## src/rtl/burst_read_mode.sv

```systemverilog
// Clock-burst read master for a 3-wire serial RTC (CE / SCLK / IO).
// Sends the burst-read command LSB-first, turns IO around and shifts in NUM_BYTES bytes.
module burst_read_mode #(
  parameter int unsigned HALF      = 2,
  parameter logic [7:0]  CMD_BYTE  = 8'hBF,
  parameter int unsigned NUM_BYTES = 8
) (
  input  logic                     clk,
  input  logic                     rstn,
  input  logic                     read,
  input  logic                     io_in,
  output logic                     ce,
  output logic                     sclk,
  output logic                     io_out,
  output logic                     io_oe,
  output logic                     busy,
  output logic                     valid,
  output logic [8*NUM_BYTES-1:0]   rtc_data
);

  localparam int unsigned BIT_CYC = 2 * HALF;
  localparam int unsigned TW      = (BIT_CYC > 1) ? $clog2(BIT_CYC) : 1;
  localparam int unsigned NBITS   = 8 * NUM_BYTES;
  localparam int unsigned BW      = ($clog2(NBITS) > 3) ? $clog2(NBITS) : 3;

  typedef enum logic [2:0] {
    IDLE  = 3'd0,
    SETUP = 3'd1,
    CMD   = 3'd2,
    READ  = 3'd3,
    HOLD  = 3'd4,
    DONE  = 3'd5
  } state_e;

  state_e             state_q, state_d;
  logic [TW-1:0]      tick_q, tick_d;
  logic [BW-1:0]      bit_q, bit_d;
  logic [NBITS-1:0]   shift_q, shift_d;
  logic [NBITS-1:0]   rtc_data_q, rtc_data_d;
  logic               ce_q, ce_d;
  logic               sclk_q, sclk_d;
  logic               io_out_q, io_out_d;
  logic               io_oe_q, io_oe_d;
  logic               busy_q, busy_d;
  logic               valid_q, valid_d;
  logic               bit_end_c;
  logic               rise_c;

  // Last clk cycle of a bit period, and the cycle before sclk rises.
  assign bit_end_c = (tick_q == TW'(BIT_CYC - 1));
  assign rise_c    = (tick_q == TW'(HALF - 1));

  // State and output registers.
  always_ff @(posedge clk or negedge rstn) begin
    if (!rstn) begin
      state_q    <= IDLE;
      tick_q     <= '0;
      bit_q      <= '0;
      shift_q    <= '0;
      rtc_data_q <= '0;
      ce_q       <= 1'b0;
      sclk_q     <= 1'b0;
      io_out_q   <= 1'b0;
      io_oe_q    <= 1'b0;
      busy_q     <= 1'b0;
      valid_q    <= 1'b0;
    end else begin
      state_q    <= state_d;
      tick_q     <= tick_d;
      bit_q      <= bit_d;
      shift_q    <= shift_d;
      rtc_data_q <= rtc_data_d;
      ce_q       <= ce_d;
      sclk_q     <= sclk_d;
      io_out_q   <= io_out_d;
      io_oe_q    <= io_oe_d;
      busy_q     <= busy_d;
      valid_q    <= valid_d;
    end
  end

  // Next state, counters and shift register.
  always_comb begin
    state_d    = state_q;
    tick_d     = tick_q;
    bit_d      = bit_q;
    shift_d    = shift_q;
    rtc_data_d = rtc_data_q;

    unique case (state_q)
      IDLE: begin
        tick_d = '0;
        bit_d  = '0;
        if (!read) state_d = SETUP;
      end
      SETUP: begin
        tick_d = tick_q + TW'(1);
        if (bit_end_c) begin
          tick_d  = '0;
          bit_d   = '0;
          state_d = CMD;
        end
      end
      CMD: begin
        tick_d = tick_q + TW'(1);
        if (bit_end_c) begin
          tick_d = '0;
          if (bit_q == BW'(7)) begin
            bit_d   = '0;
            state_d = READ;
          end else begin
            bit_d = bit_q + BW'(1);
          end
        end
      end
      READ: begin
        // Sample on the clk edge that raises sclk; bit j ends up in shadow bit j.
        if (rise_c) shift_d = {io_in, shift_q[NBITS-1:1]};
        tick_d = tick_q + TW'(1);
        if (bit_end_c) begin
          tick_d = '0;
          if (bit_q == BW'(NBITS - 1)) begin
            bit_d   = '0;
            state_d = HOLD;
          end else begin
            bit_d = bit_q + BW'(1);
          end
        end
      end
      HOLD: begin
        tick_d = tick_q + TW'(1);
        if (bit_end_c) begin
          tick_d  = '0;
          state_d = DONE;
        end
      end
      DONE: begin
        tick_d  = '0;
        bit_d   = '0;
        state_d = IDLE;
      end
      default: begin
        tick_d  = '0;
        bit_d   = '0;
        state_d = IDLE;
      end
    endcase

    if (state_d == DONE) rtc_data_d = shift_q;
  end

  // Pin values derive from the next state so every output is a flop with no decode glitches.
  always_comb begin
    ce_d     = (state_d == SETUP) || (state_d == CMD) || (state_d == READ) || (state_d == HOLD);
    sclk_d   = ((state_d == CMD) || (state_d == READ)) && (tick_d >= TW'(HALF));
    io_oe_d  = (state_d == CMD);
    io_out_d = (state_d == CMD) ? CMD_BYTE[bit_d[2:0]] : 1'b0;
    busy_d   = (state_d != IDLE);
    valid_d  = (state_d == DONE);
  end

  assign ce       = ce_q;
  assign sclk     = sclk_q;
  assign io_out   = io_out_q;
  assign io_oe    = io_oe_q;
  assign busy     = busy_q;
  assign valid    = valid_q;
  assign rtc_data = rtc_data_q;

endmodule

```

## config.mk

```make
export PLATFORM = ihp-sg13g2
export DESIGN_NAME = burst_read_mode
export DESIGN_NICKNAME = d
export VERILOG_FILES = /design/src/rtl/burst_read_mode.sv
export SDC_FILE = /design/constraint.sdc
export NUM_CORES = 1
export LEC_CHECK = 0
export BUFFER_PORTS_ARGS = -buffer_cell sg13g2_buf_1
export CORE_ASPECT_RATIO = 0.9
export CORE_MARGIN = 24
export CORE_UTILIZATION = 57
export CTS_CLUSTER_DIAMETER = 200
export DETAILED_ROUTE_END_ITERATION = 8
export HOLD_SLACK_MARGIN = 0.06
export PLACE_DENSITY_LB_ADDON = 0.2
export SYNTH_ARGS = -nofsm -noshare
export SYNTH_HDL_FRONTEND = slang
export SYNTH_SLANG_ARGS = --single-unit
```

## constraint.sdc

```tcl
create_clock -name clk -period 1.2 [get_ports clk]
set_input_delay 0.12 -clock clk [delete_from_list [all_inputs] [get_ports clk]]
set_output_delay 0.12 -clock clk [all_outputs]
set_load 0.05 [all_outputs]
```

# Yosys cells after proc, flatten, opt, wreduce, memory -nomap -nowiden
# Memory sizes are Yosys's and may differ from the RTL's.
# Index checks and enable logic that the tools add are counted.
# word_totals
ff_bits	145
rom_bits	8
input_bits	4
output_inout_bits	70
wordCells	62
n_memories	1
# memory_table
name	depth	word_bits	read_ports	rd_ports_with_merged_regs	write_ports	line_no	rtl
(no name shown)	8	1	1	0	0	157	io_out_d = (state_d == CMD) ? CMD_BYTE[bit_d[2:0]] : 1'b0;
# classes
add_sub_neg	2
n_lt_le_gt_ge	2
n_eq_ne	16
mux	18
bitwise	1
reduce_logical	10
# ops
cell	n
6-bit two-way mux	5
6-bit case mux with 4 select lines	1
3-bit two-way mux	7
3-bit case mux with 5 select lines	1
3-bit by 2-bit == test with 1-bit output (second input constant)	4
3-bit == test (second input constant)	3
6-bit by 1-bit adder with 6-bit output (second input constant)	1
3-bit by 1-bit == test with 1-bit output (second input constant)	2
6-bit by 3-bit == test with 1-bit output (second input constant)	1
6-bit == test (second input constant)	1
2-bit != test (second input constant)	3
1-bit logical OR	4
3-bit by 4-bit < comparator with 1-bit output (second input constant)	1
2-bit two-way mux	2
4-bit AND reduction	1
4-bit OR reduction	1
3-bit zero test	1
3-bit nonzero test	1
2-bit by 1-bit adder with 2-bit output (second input constant)	1
2-bit by 1-bit == test with 1-bit output (second input constant)	1
2-bit == test (second input constant)	1
2-bit >= comparator (second input constant)	1
1-bit two-way mux	2
2-bit AND reduction	1
2 further kinds	2

# Longest topological paths before layout
# Gate-level depths: netlist of the first run.
# depth
word_depth	8
mapped_depth	7
ltp_nobuf	5

# Worst setup path before layout of the first run
# OpenSTA, ideal clock, no wires.
# synth_path
path_type	reg-to-reg
startpoint	register state_q[1]
endpoint	register shift_q[10]
t_arrival_ns	0.891
required_time_ns	1.078
setup_slack_ns	0.187
stages_incl_launch_ff	6
n_path_buf	2
path_cell_list	dfrbpq_1 -> nand3b_1 -> nor3_1 -> buf_4 -> buf_8 -> mux2_1
# synth_via
elab_chain_len	2
# synth_rtl
item	line_no	rtl
from (decl)	35	state_e state_q, state_d;
from (signal assigned)	68	state_q <= state_d;
3-bit by 2-bit == test with 1-bit output	90	unique case (state_q)
2-bit AND reduction (no source line)	-	
to (signal assigned)	71	shift_q <= shift_d;
to (decl)	38	logic [NBITS-1:0] shift_q, shift_d;
# Every way passes these cells.
# A chain may end at the register's enable or synchronous reset.

# Final worst setup path of the first run
# layout_path
startpoint	register state_q[1]
endpoint	register rtc_data_q[61], in the netlist rtc_data[61]
# layout_via
elab_chain_len	4
# layout_rtl
item	line_no	rtl
3-bit two-way mux (on tied branches)	122, 108	
3-bit two-way mux (on tied branches)	120, 106	
3-bit case mux with 5 select lines *	90	
3-bit == test *	149	if (state_d == DONE) rtc_data_d = shift_q;
to (signal assigned)	72	rtc_data_q <= rtc_data_d;
to (decl)	39	logic [NBITS-1:0] rtc_data_q, rtc_data_d;
# Every way passes the cells marked *; elsewhere a longest branch is shown, timed or not.

==> results of run 1 <==
[cells in the mapped netlist, types with 4 or more instances]
cell	number
nand3_1	6
a21oi_1	7
o21ai_1	8
and2_1	6
a22oi_1	4
dfrbpq_1	145
buf_8	12
nor2_1	8
nand2_1	8
inv_1	9
mux2_1	129
[power breakdown]
| part | internal [uW] | total [uW] | switching, uW |
|---|---|---|---|
| Clock | 3980 | 5690 | 1700 |
| Sequential | 6520 | 6520 | 2.56 |
| Combinational | 44.8 | 114 | 69.4 |
[layout make-up]
type | instances | area (sq um) | share of cell area (%)
clock buffers | 49 | 1500 | 11.6
repair buffers | 129 | 1200 | 9.26
flip-flops and latches | 145 | 7100 | 54.8
clock inverters | 15 | 81.6 | 0.630
inverters | 9 | 49.0 | 0.378
multi-input cells | 199 | 3020 | 23.3
[critical path: stages, from the launching register on]
cell and delay (ns):
dfrbpq_1 0.18, buf_1 0.14, nor2_2 0.06, and2_2 0.12
nand2_2 0.05, buf_4 0.12, buf_1 0.17, mux2_1 0.20
[flip-flops by register name (all words and copies together), names as in the netlist]
name,flops
busy,1
io_out,1
rtc_data,64
io_oe,1
bit_q,6
shift_q,64
tick_q,2
sclk,1
state_q,3
valid,1
ce,1
[how the worst min path moves through the flow]
stage / slack (ns) / startpoint / endpoint
5_1_grt: 0.07 / rstn / shift_q[46]$_DFFE_PN0P_
4_1_cts: 0.08 / rstn / shift_q[50]$_DFFE_PN0P_
6_report: 0.09 / rstn / shift_q[46]$_DFFE_PN0P_
3_5_place_dp: 0.31 / rtc_data[11]$_DFFE_PN0P_ / rtc_data[11]$_DFFE_PN0P_
2_1_floorplan: 0.22 / rstn / bit_q[0]$_DFF_PN0_
3_3_place_gp: 0.30 / bit_q[5]$_DFFE_PN0P_ / bit_q[5]$_DFFE_PN0P_
[kinds of logic after synthesis]
family          count (synthesis)  share of synthesized area (%)
flops                         145                           67.9
mux                           129                           22.4
simple gates                   48                           4.18
buf+inv                        24                           3.47
compound gates                 20                           1.84
xor+xnor                        2                          0.277
[timing repair]
action / in CTS / in global routing
endpoints found under the setup margin: 2 / 14
hold endpoints to repair: 1 / 0
resized for setup: 1 / 6
hold buffers: 1 / 0
gates cloned: 0 / 0
[per-layer routing]
| layer | track usage (%) | up-vias | share of wire (%) | wire length [um] |
|---|---|---|---|---|
| Metal1 | - | 1772 | - | - |
| Metal2 | 16.2 | 1517 | 55 | 8850 |
| Metal3 | 10.8 | 37 | 44 | 7200 |
| Metal4 | 0 | 0 | 0.99 | 160 |
| Metal5 | 0 | - | 0 | 0 |
[per-stage QoR]
step	utilization, %	worst slack (ns)	cell area [sq um]	instances
final	72.8	0.0559	13000	546
after global routing	72.8	0.00946	13000	546
after CTS	72.6	0.0286	12900	546
after detailed placement	63.6	0.0111	11300	481
after global placement	63.6	0.0290	11300	481
after floorplan	-	0.187	10500	368
==> flow_summary_export.csv, run 1 <==
group,metric,value,unit
floorplan,die_area,0.0337,sq mm
timing,drv_slew,0,
grt,grt_overflow,0,
synthesis,yosys.area.top_type,"dfrbpq_1",
setup_path,crit_path_end_kind,"flip-flop",
placed_design,port_buffers,73,
finish,fillCellCount,692,
synthesis,syn_nets,372,
setup_path,r2r-end,"rtc_data[61]$_DFFE_PN0P_",
clocking,ctsHtreeMaxLevel,5,
timing,hold_ws,0.0899,ns
setup_path,critPathLaunch,"state_q[1]$_DFF_PN0_",
floorplan,num_io_pins,74,
floorplan,taps,0,
floorplan,die_x,191,um
synthesis,yosys.area.top_type_share,67.9,%
finish,drive_gt1_share,16.1,%
synthesis,ys_dominant_reg_cell,"dfrbpq_1",
power_and_ir_drop,vdd_ir_drop_max,9.62,mV
detailed_routing,postRouteAntennaNets,0,
timing,drv_fanout,1,
timing,finalHoldViolCount,0,
clocking,clock_sinks,145,
synthesis,synth.distinct_cells,28,
grt,antenna_found_initial,0,
finish,fin_nets,537,
floorplan,core,0.0178,sq mm
setup_path,cp.arrival,1.39,ns
finish,mostFrequentLayoutCell,"dfrbpq_1",
setup_path,crit_end,"rtc_data[61]$_DFFE_PN0P_",
power_and_ir_drop,p_per_area,951,mW/mm^2
synthesis,syn_area_per_cell,28.4,sq um
grt,grt_pass1_wl,25600,um
synthesis,ys_ff_latch,145,
grt,grt_use_total,6.62,%
detailed_routing,wl_per_cell,29.7,um
floorplan,die_h,177,um
setup_path,cp-start-kind,"flip-flop",
timing,slew_headroom,90.5,%
clocking,cts_root_buf,"buf_8",
placed_design,place_congestion,0.505,
clocking,cts_setup_buffers,0,
clocking,clock_latency,0.37,ns
placed_design,hpwl,11600,um
run_status,status,"finished, violations left",
clocking,cts_tree,"built",
synthesis,netlist_instances,368,
clocking,cts_made_buffers,49,
synthesis,synth_warnings,1,
clocking,clk_path_buf_depth,3,
timing,fin_crit,1.14,ns
floorplan,initial_core_util,58.9,%
setup_path,crit_fanout,8,
synthesis,ys_seq_area_share,67.9,%
timing,worst_slew_pin_slew,0.239,ns
power_and_ir_drop,leakage,0.418,uW
detailed_routing,wl,16200,um
clocking,clk_pin_slew,0.03,ns
grt,grt_start_max_net_pins,17,
setup_path,required,1.45,ns
detailed_routing,dr.pass1.iters,5,
power_and_ir_drop,finalPower,12300,uW
detailed_routing,vias,3326,
synthesis,synth_area_leaders,"dfrbpq_1 68%, mux2_1 22%, buf_8 2.7%",
detailed_routing,post-route-drc-count,0,
timing,min_period_over_period,95.3,%
detailed_routing,via_per_inst,6.09,
floorplan,num_rows,33,
grt,grt_pass1_vias,3697,
setup_path,path_class,"reg2reg",
setup_path,reg2reg_slack,0.06,ns
run_status,violations,"max-fanout violations",
timing,rsz0062_at_grt,"no",
detailed_routing,drtIter0Drc,117,
flow_run,maxCapViolCount,0,
setup_path,rr_worst_depth,7,
setup_path,r2r_start,"state_q[1]$_DFF_PN0_",
timing,max_freq,0.874,GHz
finish,layout_common_cells,"145 x dfrbpq_1, 129 x mux2_1, 95 x buf_1, 43 x buf_8, 24 x inv_1",
timing,setup_viol,0,
synthesis,syn-cell-area,0.0105,sq mm
worst_hold_path,hold_class,"in2async",
finish,syn_to_final_growth,23.8,%
finish,num_antenna_cells,0,
timing,finClkSkew,0.0260,ns
timing,tns,0,ns
Power figures use the tool's default switching activity.
==> run 2: changes to the inputs <==
--- a/config.mk
+++ b/config.mk
@@ -5,6 +5,7 @@
 export SDC_FILE = /design/constraint.sdc
 export NUM_CORES = 1
 export LEC_CHECK = 0
+export ABC_AREA = 1
 export BUFFER_PORTS_ARGS = -buffer_cell sg13g2_buf_1
 export CORE_ASPECT_RATIO = 0.9
 export CORE_MARGIN = 24
==> flow_summary_export.csv, run 2 <==
group,metric,value,unit
clocking,clk_path_buf_depth,3,
detailed_routing,vias,4378,
synthesis,netlist_instances,577,
timing,drv_slew,0,
timing,fin_crit,1.13,ns
detailed_routing,via_per_inst,5.63,
clocking,clock_latency,0.36,ns
setup_path,required,1.42,ns
finish,layout_common_cells,"142 x dfrbpq_1, 140 x nand2_1, 131 x o21ai_1, 127 x buf_1, 94 x inv_1",
timing,slew_headroom,90.3,%
synthesis,syn_nets,581,
timing,hold_ws,0.153,ns
finish,syn_to_final_growth,24.7,%
detailed_routing,dr.pass1.iters,4,
synthesis,synth.distinct_cells,21,
clocking,clk_pin_slew,0.03,ns
detailed_routing,metal4_length,265,um
floorplan,die_h,178,um
floorplan,num_rows,33,
finish,mostFrequentLayoutCell,"dfrbpq_1",
timing,drv_fanout,1,
timing,finalHoldViolCount,0,
setup_path,cp-start-kind,"flip-flop",
synthesis,yosys.area.top_type_share,66.3,%
detailed_routing,wl_metal2,10200,um
grt,antenna_found_initial,0,
setup_path,cp.arrival,1.34,ns
finish,drive_gt1_share,13.0,%
grt,grt_pass1_vias,4573,
timing,fin_ws,0.0749,ns
power_and_ir_drop,finalPower,12300,uW
detailed_routing,drtIter0Drc,219,
detailed_routing,post-route-drc-count,0,
setup_path,crit_fanout,8,
synthesis,synth_most_common_cell,"dfrbpq_1",
setup_path,path_class,"reg2reg",
synthesis,ys_seq_area_share,66.3,%
synthesis,synth_warnings,1,
run_status,violations,"max-fanout violations",
synthesis,syn_area_per_cell,18.6,sq um
run_status,status,"finished, violations left",
timing,worst_slew_pin_slew,0.244,ns
synthesis,ys_ff_latch,145,
synthesis,synthTopCellsByCount,"145 x dfrbpq_1, 141 x nand2_1, 131 x o21ai_1",
synthesis,synth_area_leaders,"dfrbpq_1 66%, o21ai_1 11%, nand2_1 9.5%",
placed_design,place_area,0.0115,sq mm
clocking,ctsHtreeMaxLevel,5,
synthesis,syn-cell-area,0.0107,sq mm
power_and_ir_drop,vdd_ir_drop_max,12.2,mV
floorplan,num_io_pins,74,
grt,grt_pass1_wl,29300,um
floorplan,die_x,193,um
floorplan,initial_core_util,59.5,%
grt,grt_use_total,7.36,%
detailed_routing,postRouteAntennaNets,0,
finish,stdcell_area,0.0134,sq mm
finish,fin_nets,769,
detailed_routing,metal3_length,8040,um
detailed_routing,wl,18500,um
floorplan,die_area,0.0343,sq mm
flow_run,maxCapViolCount,0,
finish,num_antenna_cells,0,
floorplan,core,0.0180,sq mm
finish,fillCellCount,725,
setup_path,crit_path_end_kind,"flip-flop",
placed_design,port_buffers,73,
timing,finClkSkew,0.00604,ns
timing,max_freq,0.889,GHz
clocking,clock_sinks,145,
detailed_routing,wl_per_cell,23.8,um
power_and_ir_drop,p_per_area,919,mW/mm^2
placed_design,place_congestion,0.505,
timing,setup_viol,0,
worst_hold_path,hold_class,"in2reg",
clocking,cts_root_buf,"buf_8",
timing,min_period_over_period,93.8,%
placed_design,post-place-ws,0.0367,ns
floorplan,taps,0,
clocking,cts_made_buffers,49,
synthesis,ys_dominant_reg_cell,"dfrbpq_1",
grt,grt_overflow,0,
grt,grt_start_max_net_pins,17,
synthesis,yosys.area.top_type,"dfrbpq_1",
clocking,cts_tree,"built",
placed_design,hpwl,13300,um
power_and_ir_drop,leakage,0.401,uW
run 2: cells by family after synthesis:
family / share of synthesized area, %
buf+inv: 8.65
mux: 0.169
compound gates: 11.7
flops: 66.3
xor+xnor: 0.135
simple gates: 13.0
run 2: layout make-up:
class	count	area, sq um	share of cell area [%]
Inverter	82	452	3.38
Timing Repair Buffer	165	1520	11.4
Sequential cell	145	7110	53.2
Clock buffer	49	1500	11.3
Clock inverter	15	81.6	0.611
Multi-Input combinational cell	322	2690	20.1
run 2: worst max-delay path, stage by stage (launching register included):
cell and delay [ns]:
dfrbpq_2 0.19, inv_2 0.05, nand2_2 0.05, nor2_2 0.07, inv_2 0.04, nor3_2 0.17
buf_8 0.14, buf_8 0.08, buf_8 0.07, nand2_1 0.06, o21ai_1 0.06
run 2: timing repair:
item                                   4_1_cts  5_1_grt
gates resized for setup                      0       37
endpoints found under the hold margin        1        0
hold buffers                                 1        0
pin swaps                                    0        3
setup endpoints to repair                    2       85
setup buffers                                0        9
run 2: final timing paths:
kind	from	endpoint	slack (ns)	depth (start not counted)
min in group asynchronous	rstn	rtc_data[58]$_DFFE_PN0P_	0.18	2
worst max register to register	state_q[2]$_DFF_PN0_	shift_q[17]$_DFFE_PN0P_	0.07	10
max in group asynchronous	rstn	shift_q[48]$_DFFE_PN0P_	0.68	3
worst max-delay path	state_q[2]$_DFF_PN0_	shift_q[17]$_DFFE_PN0P_	0.07	10
worst min-delay path	read	state_q[0]$_DFF_PN0_	0.15	6
worst min register to register	shift_q[10]$_DFFE_PN0P_	shift_q[9]$_DFFE_PN0P_	0.28	2
run 2: report_power, final:
group,switching (uW),internal [uW],total [uW]
combinational,72.0,19.9,92.0
sequential,1.54,6510,6510
clock,1680,3980,5670
run 2: routing by layer:
layer / part of all wire, % / vias to the layer above / global-route usage (%)
Metal4: 1.4 / 0 / 0
Metal3: 43 / 51 / 11.5
Metal5: 0 / - / 0
Metal1: - / 2341 / -
Metal2: 55 / 1986 / 18.7
run 2: metrics by stage:
stage	cells	setup TNS, ns	util, %
global placement	704	0	63.8
global route	778	-0.0200	74.1
detailed placement	704	0	63.8
CTS	769	-0.0129	72.7
finish	778	0	74.1
floorplan	577	0	-
==> run 3: changes to the inputs <==
--- a/config.mk
+++ b/config.mk
@@ -9,7 +9,7 @@
 export BUFFER_PORTS_ARGS = -buffer_cell sg13g2_buf_1
 export CORE_ASPECT_RATIO = 0.9
 export CORE_MARGIN = 24
-export CORE_UTILIZATION = 57
+export CORE_UTILIZATION = 61
 export CTS_CLUSTER_DIAMETER = 200
 export DETAILED_ROUTE_END_ITERATION = 8
 export HOLD_SLACK_MARGIN = 0.06
==> constraint.sdc (replaced) <==
create_clock -name clk -period 1.4 [get_ports clk]
set_input_delay 0.14 -clock clk [delete_from_list [all_inputs] [get_ports clk]]
set_output_delay 0.14 -clock clk [all_outputs]
set_load 0.05 [all_outputs]
==> flow_summary_export.csv, run 3 (synthesis gave the netlist of run 2 again) <==
group,metric,value,unit
finish,fin_nets,755,
clocking,clock_sinks,145,
timing,setup_viol,0,
clocking,cts_setup_buffers,0,
setup_path,rr_worst_depth,10,
timing,rsz0062_at_grt,"no",
placed_design,placedCellCount,699,
worst_hold_path,hold_class,"in2reg",
detailed_routing,vias,4330,
setup_path,path_class,"reg2reg",
placed_design,place_congestion,0.500,
setup_path,cp.arrival,1.47,ns
detailed_routing,drtIter0Drc,208,
floorplan,die_area,0.0326,sq mm
timing,min_period_over_period,89.3,%
power_and_ir_drop,vdd_ir_drop_max,8.96,mV
power_and_ir_drop,leakage,0.346,uW
floorplan,num_io_pins,74,
detailed_routing,wl_per_cell,23.2,um
timing,finClkSkew,0.00626,ns
setup_path,r2r-end,"shift_q[56]$_DFFE_PN0P_",
floorplan,num_rows,32,
run_status,status,"finished, violations left",
clocking,cts_tree,"built",
finish,mostFrequentLayoutCell,"dfrbpq_1",
timing,slew_headroom,90.7,%
floorplan,die_h,174,um
setup_path,critPathLaunch,"state_q[2]$_DFF_PN0_",
timing,tns,0,ns
timing,drv_fanout,1,
detailed_routing,wl,17800,um
clocking,clk_path_buf_depth,3,
placed_design,hpwl,12700,um
flow_run,maxCapViolCount,0,
timing,finalHoldViolCount,0,
floorplan,die_x,188,um
grt,grt_overflow,0,
power_and_ir_drop,p_per_area,810,mW/mm^2
setup_path,r2r_start,"state_q[2]$_DFF_PN0_",
setup_path,crit_end,"shift_q[56]$_DFFE_PN0P_",
clocking,clk_pin_slew,0.02,ns
detailed_routing,postRouteAntennaNets,0,
grt,grt_start_max_net_pins,17,
timing,fin_crit,1.25,ns
clocking,cts_made_buffers,49,
detailed_routing,dr.pass1.iters,4,
clocking,ctsHtreeMaxLevel,5,
setup_path,cp-start-kind,"flip-flop",
floorplan,core,0.0169,sq mm
detailed_routing,via_per_inst,5.67,
timing,drv_slew,0,
floorplan,initial_core_util,63.4,%
detailed_routing,post-route-drc-count,0,
setup_path,required,1.62,ns
finish,stdcell_count,764,
timing,worst_slew_pin_slew,0.233,ns
grt,grt_use_total,7.44,%
grt,grt_pass1_vias,4328,
finish,drive_gt1_share,9.16,%
finish,layout_common_cells,"145 x dfrbpq_1, 141 x nand2_1, 138 x buf_1, 131 x o21ai_1, 96 x inv_1",
finish,syn_to_final_growth,21.1,%
setup_path,crit_path_end_kind,"flip-flop",
setup_path,crit_fanout,7,
finish,num_antenna_cells,0,
clocking,cts_root_buf,"buf_8",
run_status,violations,"max-fanout violations",
floorplan,taps,0,
placed_design,port_buffers,73,
clocking,clock_latency,0.37,ns
timing,max_freq,0.800,GHz
setup_path,reg2reg_slack,0.15,ns
grt,antenna_found_initial,0,
grt,grt_pass1_wl,28500,um
-- run 3: how the worst min path moves through the flow --
stage                            startpoint                      end  slack, ns  depth (start not counted)
floorplan                              rstn       bit_q[0]$_DFF_PN0_       0.24                          0
global placement    shift_q[14]$_DFFE_PN0P_  shift_q[13]$_DFFE_PN0P_       0.27                          2
detailed placement  shift_q[63]$_DFFE_PN0P_  shift_q[62]$_DFFE_PN0P_       0.28                          2
CTS                                    read     state_q[0]$_DFF_PN0_       0.18                          6
global route                           read     state_q[0]$_DFF_PN0_       0.21                          6
finish                                 read     state_q[0]$_DFF_PN0_       0.19                          6
-- run 3: through the flow --
step / instance area (sq um) / utilization, % / hold slack, ns / setup slack (ns) / total power, uW
floorplan: 10700 / - / 0.237 / 0.474 / 5630
global route: 13000 / 76.8 / 0.214 / 0.0427 / 10800
global placement: 11400 / 67.3 / 0.271 / 0.237 / 5700
detailed placement: 11400 / 67.3 / 0.276 / 0.179 / 5710
CTS: 13000 / 76.8 / 0.180 / 0.176 / 10500
finish: 13000 / 76.8 / 0.191 / 0.150 / 10500
-- run 3: timing repair --
item                                   CTS  global route
gates resized for setup                  0             0
endpoints found under the hold margin    1             0
hold buffers                             1             0
-- run 3: area by class of cell --
class,instances,area [sq um]
clock buffers,49,1500
clock inverters,15,81.6
fillers,660,3920
inverters,82,448
multi-input cells,322,2690
flip-flops and latches,145,7100
repair buffers,151,1160
-- run 3: critical path, stage by stage (launching register included) --
cell      delay [ns]
dfrbpq_1        0.19
inv_2           0.05
nand2_2         0.09
nor2_2          0.09
inv_1           0.06
nor3_2          0.11
buf_8           0.12
buf_1           0.14
buf_1           0.14
nand2_1         0.07
o21ai_1         0.06
-- run 3: layer usage --
layer,vias up,track usage (%),wire [um]
Metal1,2322,-,-
Metal2,1957,19.9,10000
Metal3,49,10.9,7520
Metal4,2,0,200
Metal5,-,0,7
-- run 3: power by group --
group,total [uW],internal [uW],switching (uW)
clock network,4850,3410,1440
logic,80.2,18.1,62.0
registers,5580,5580,1.20
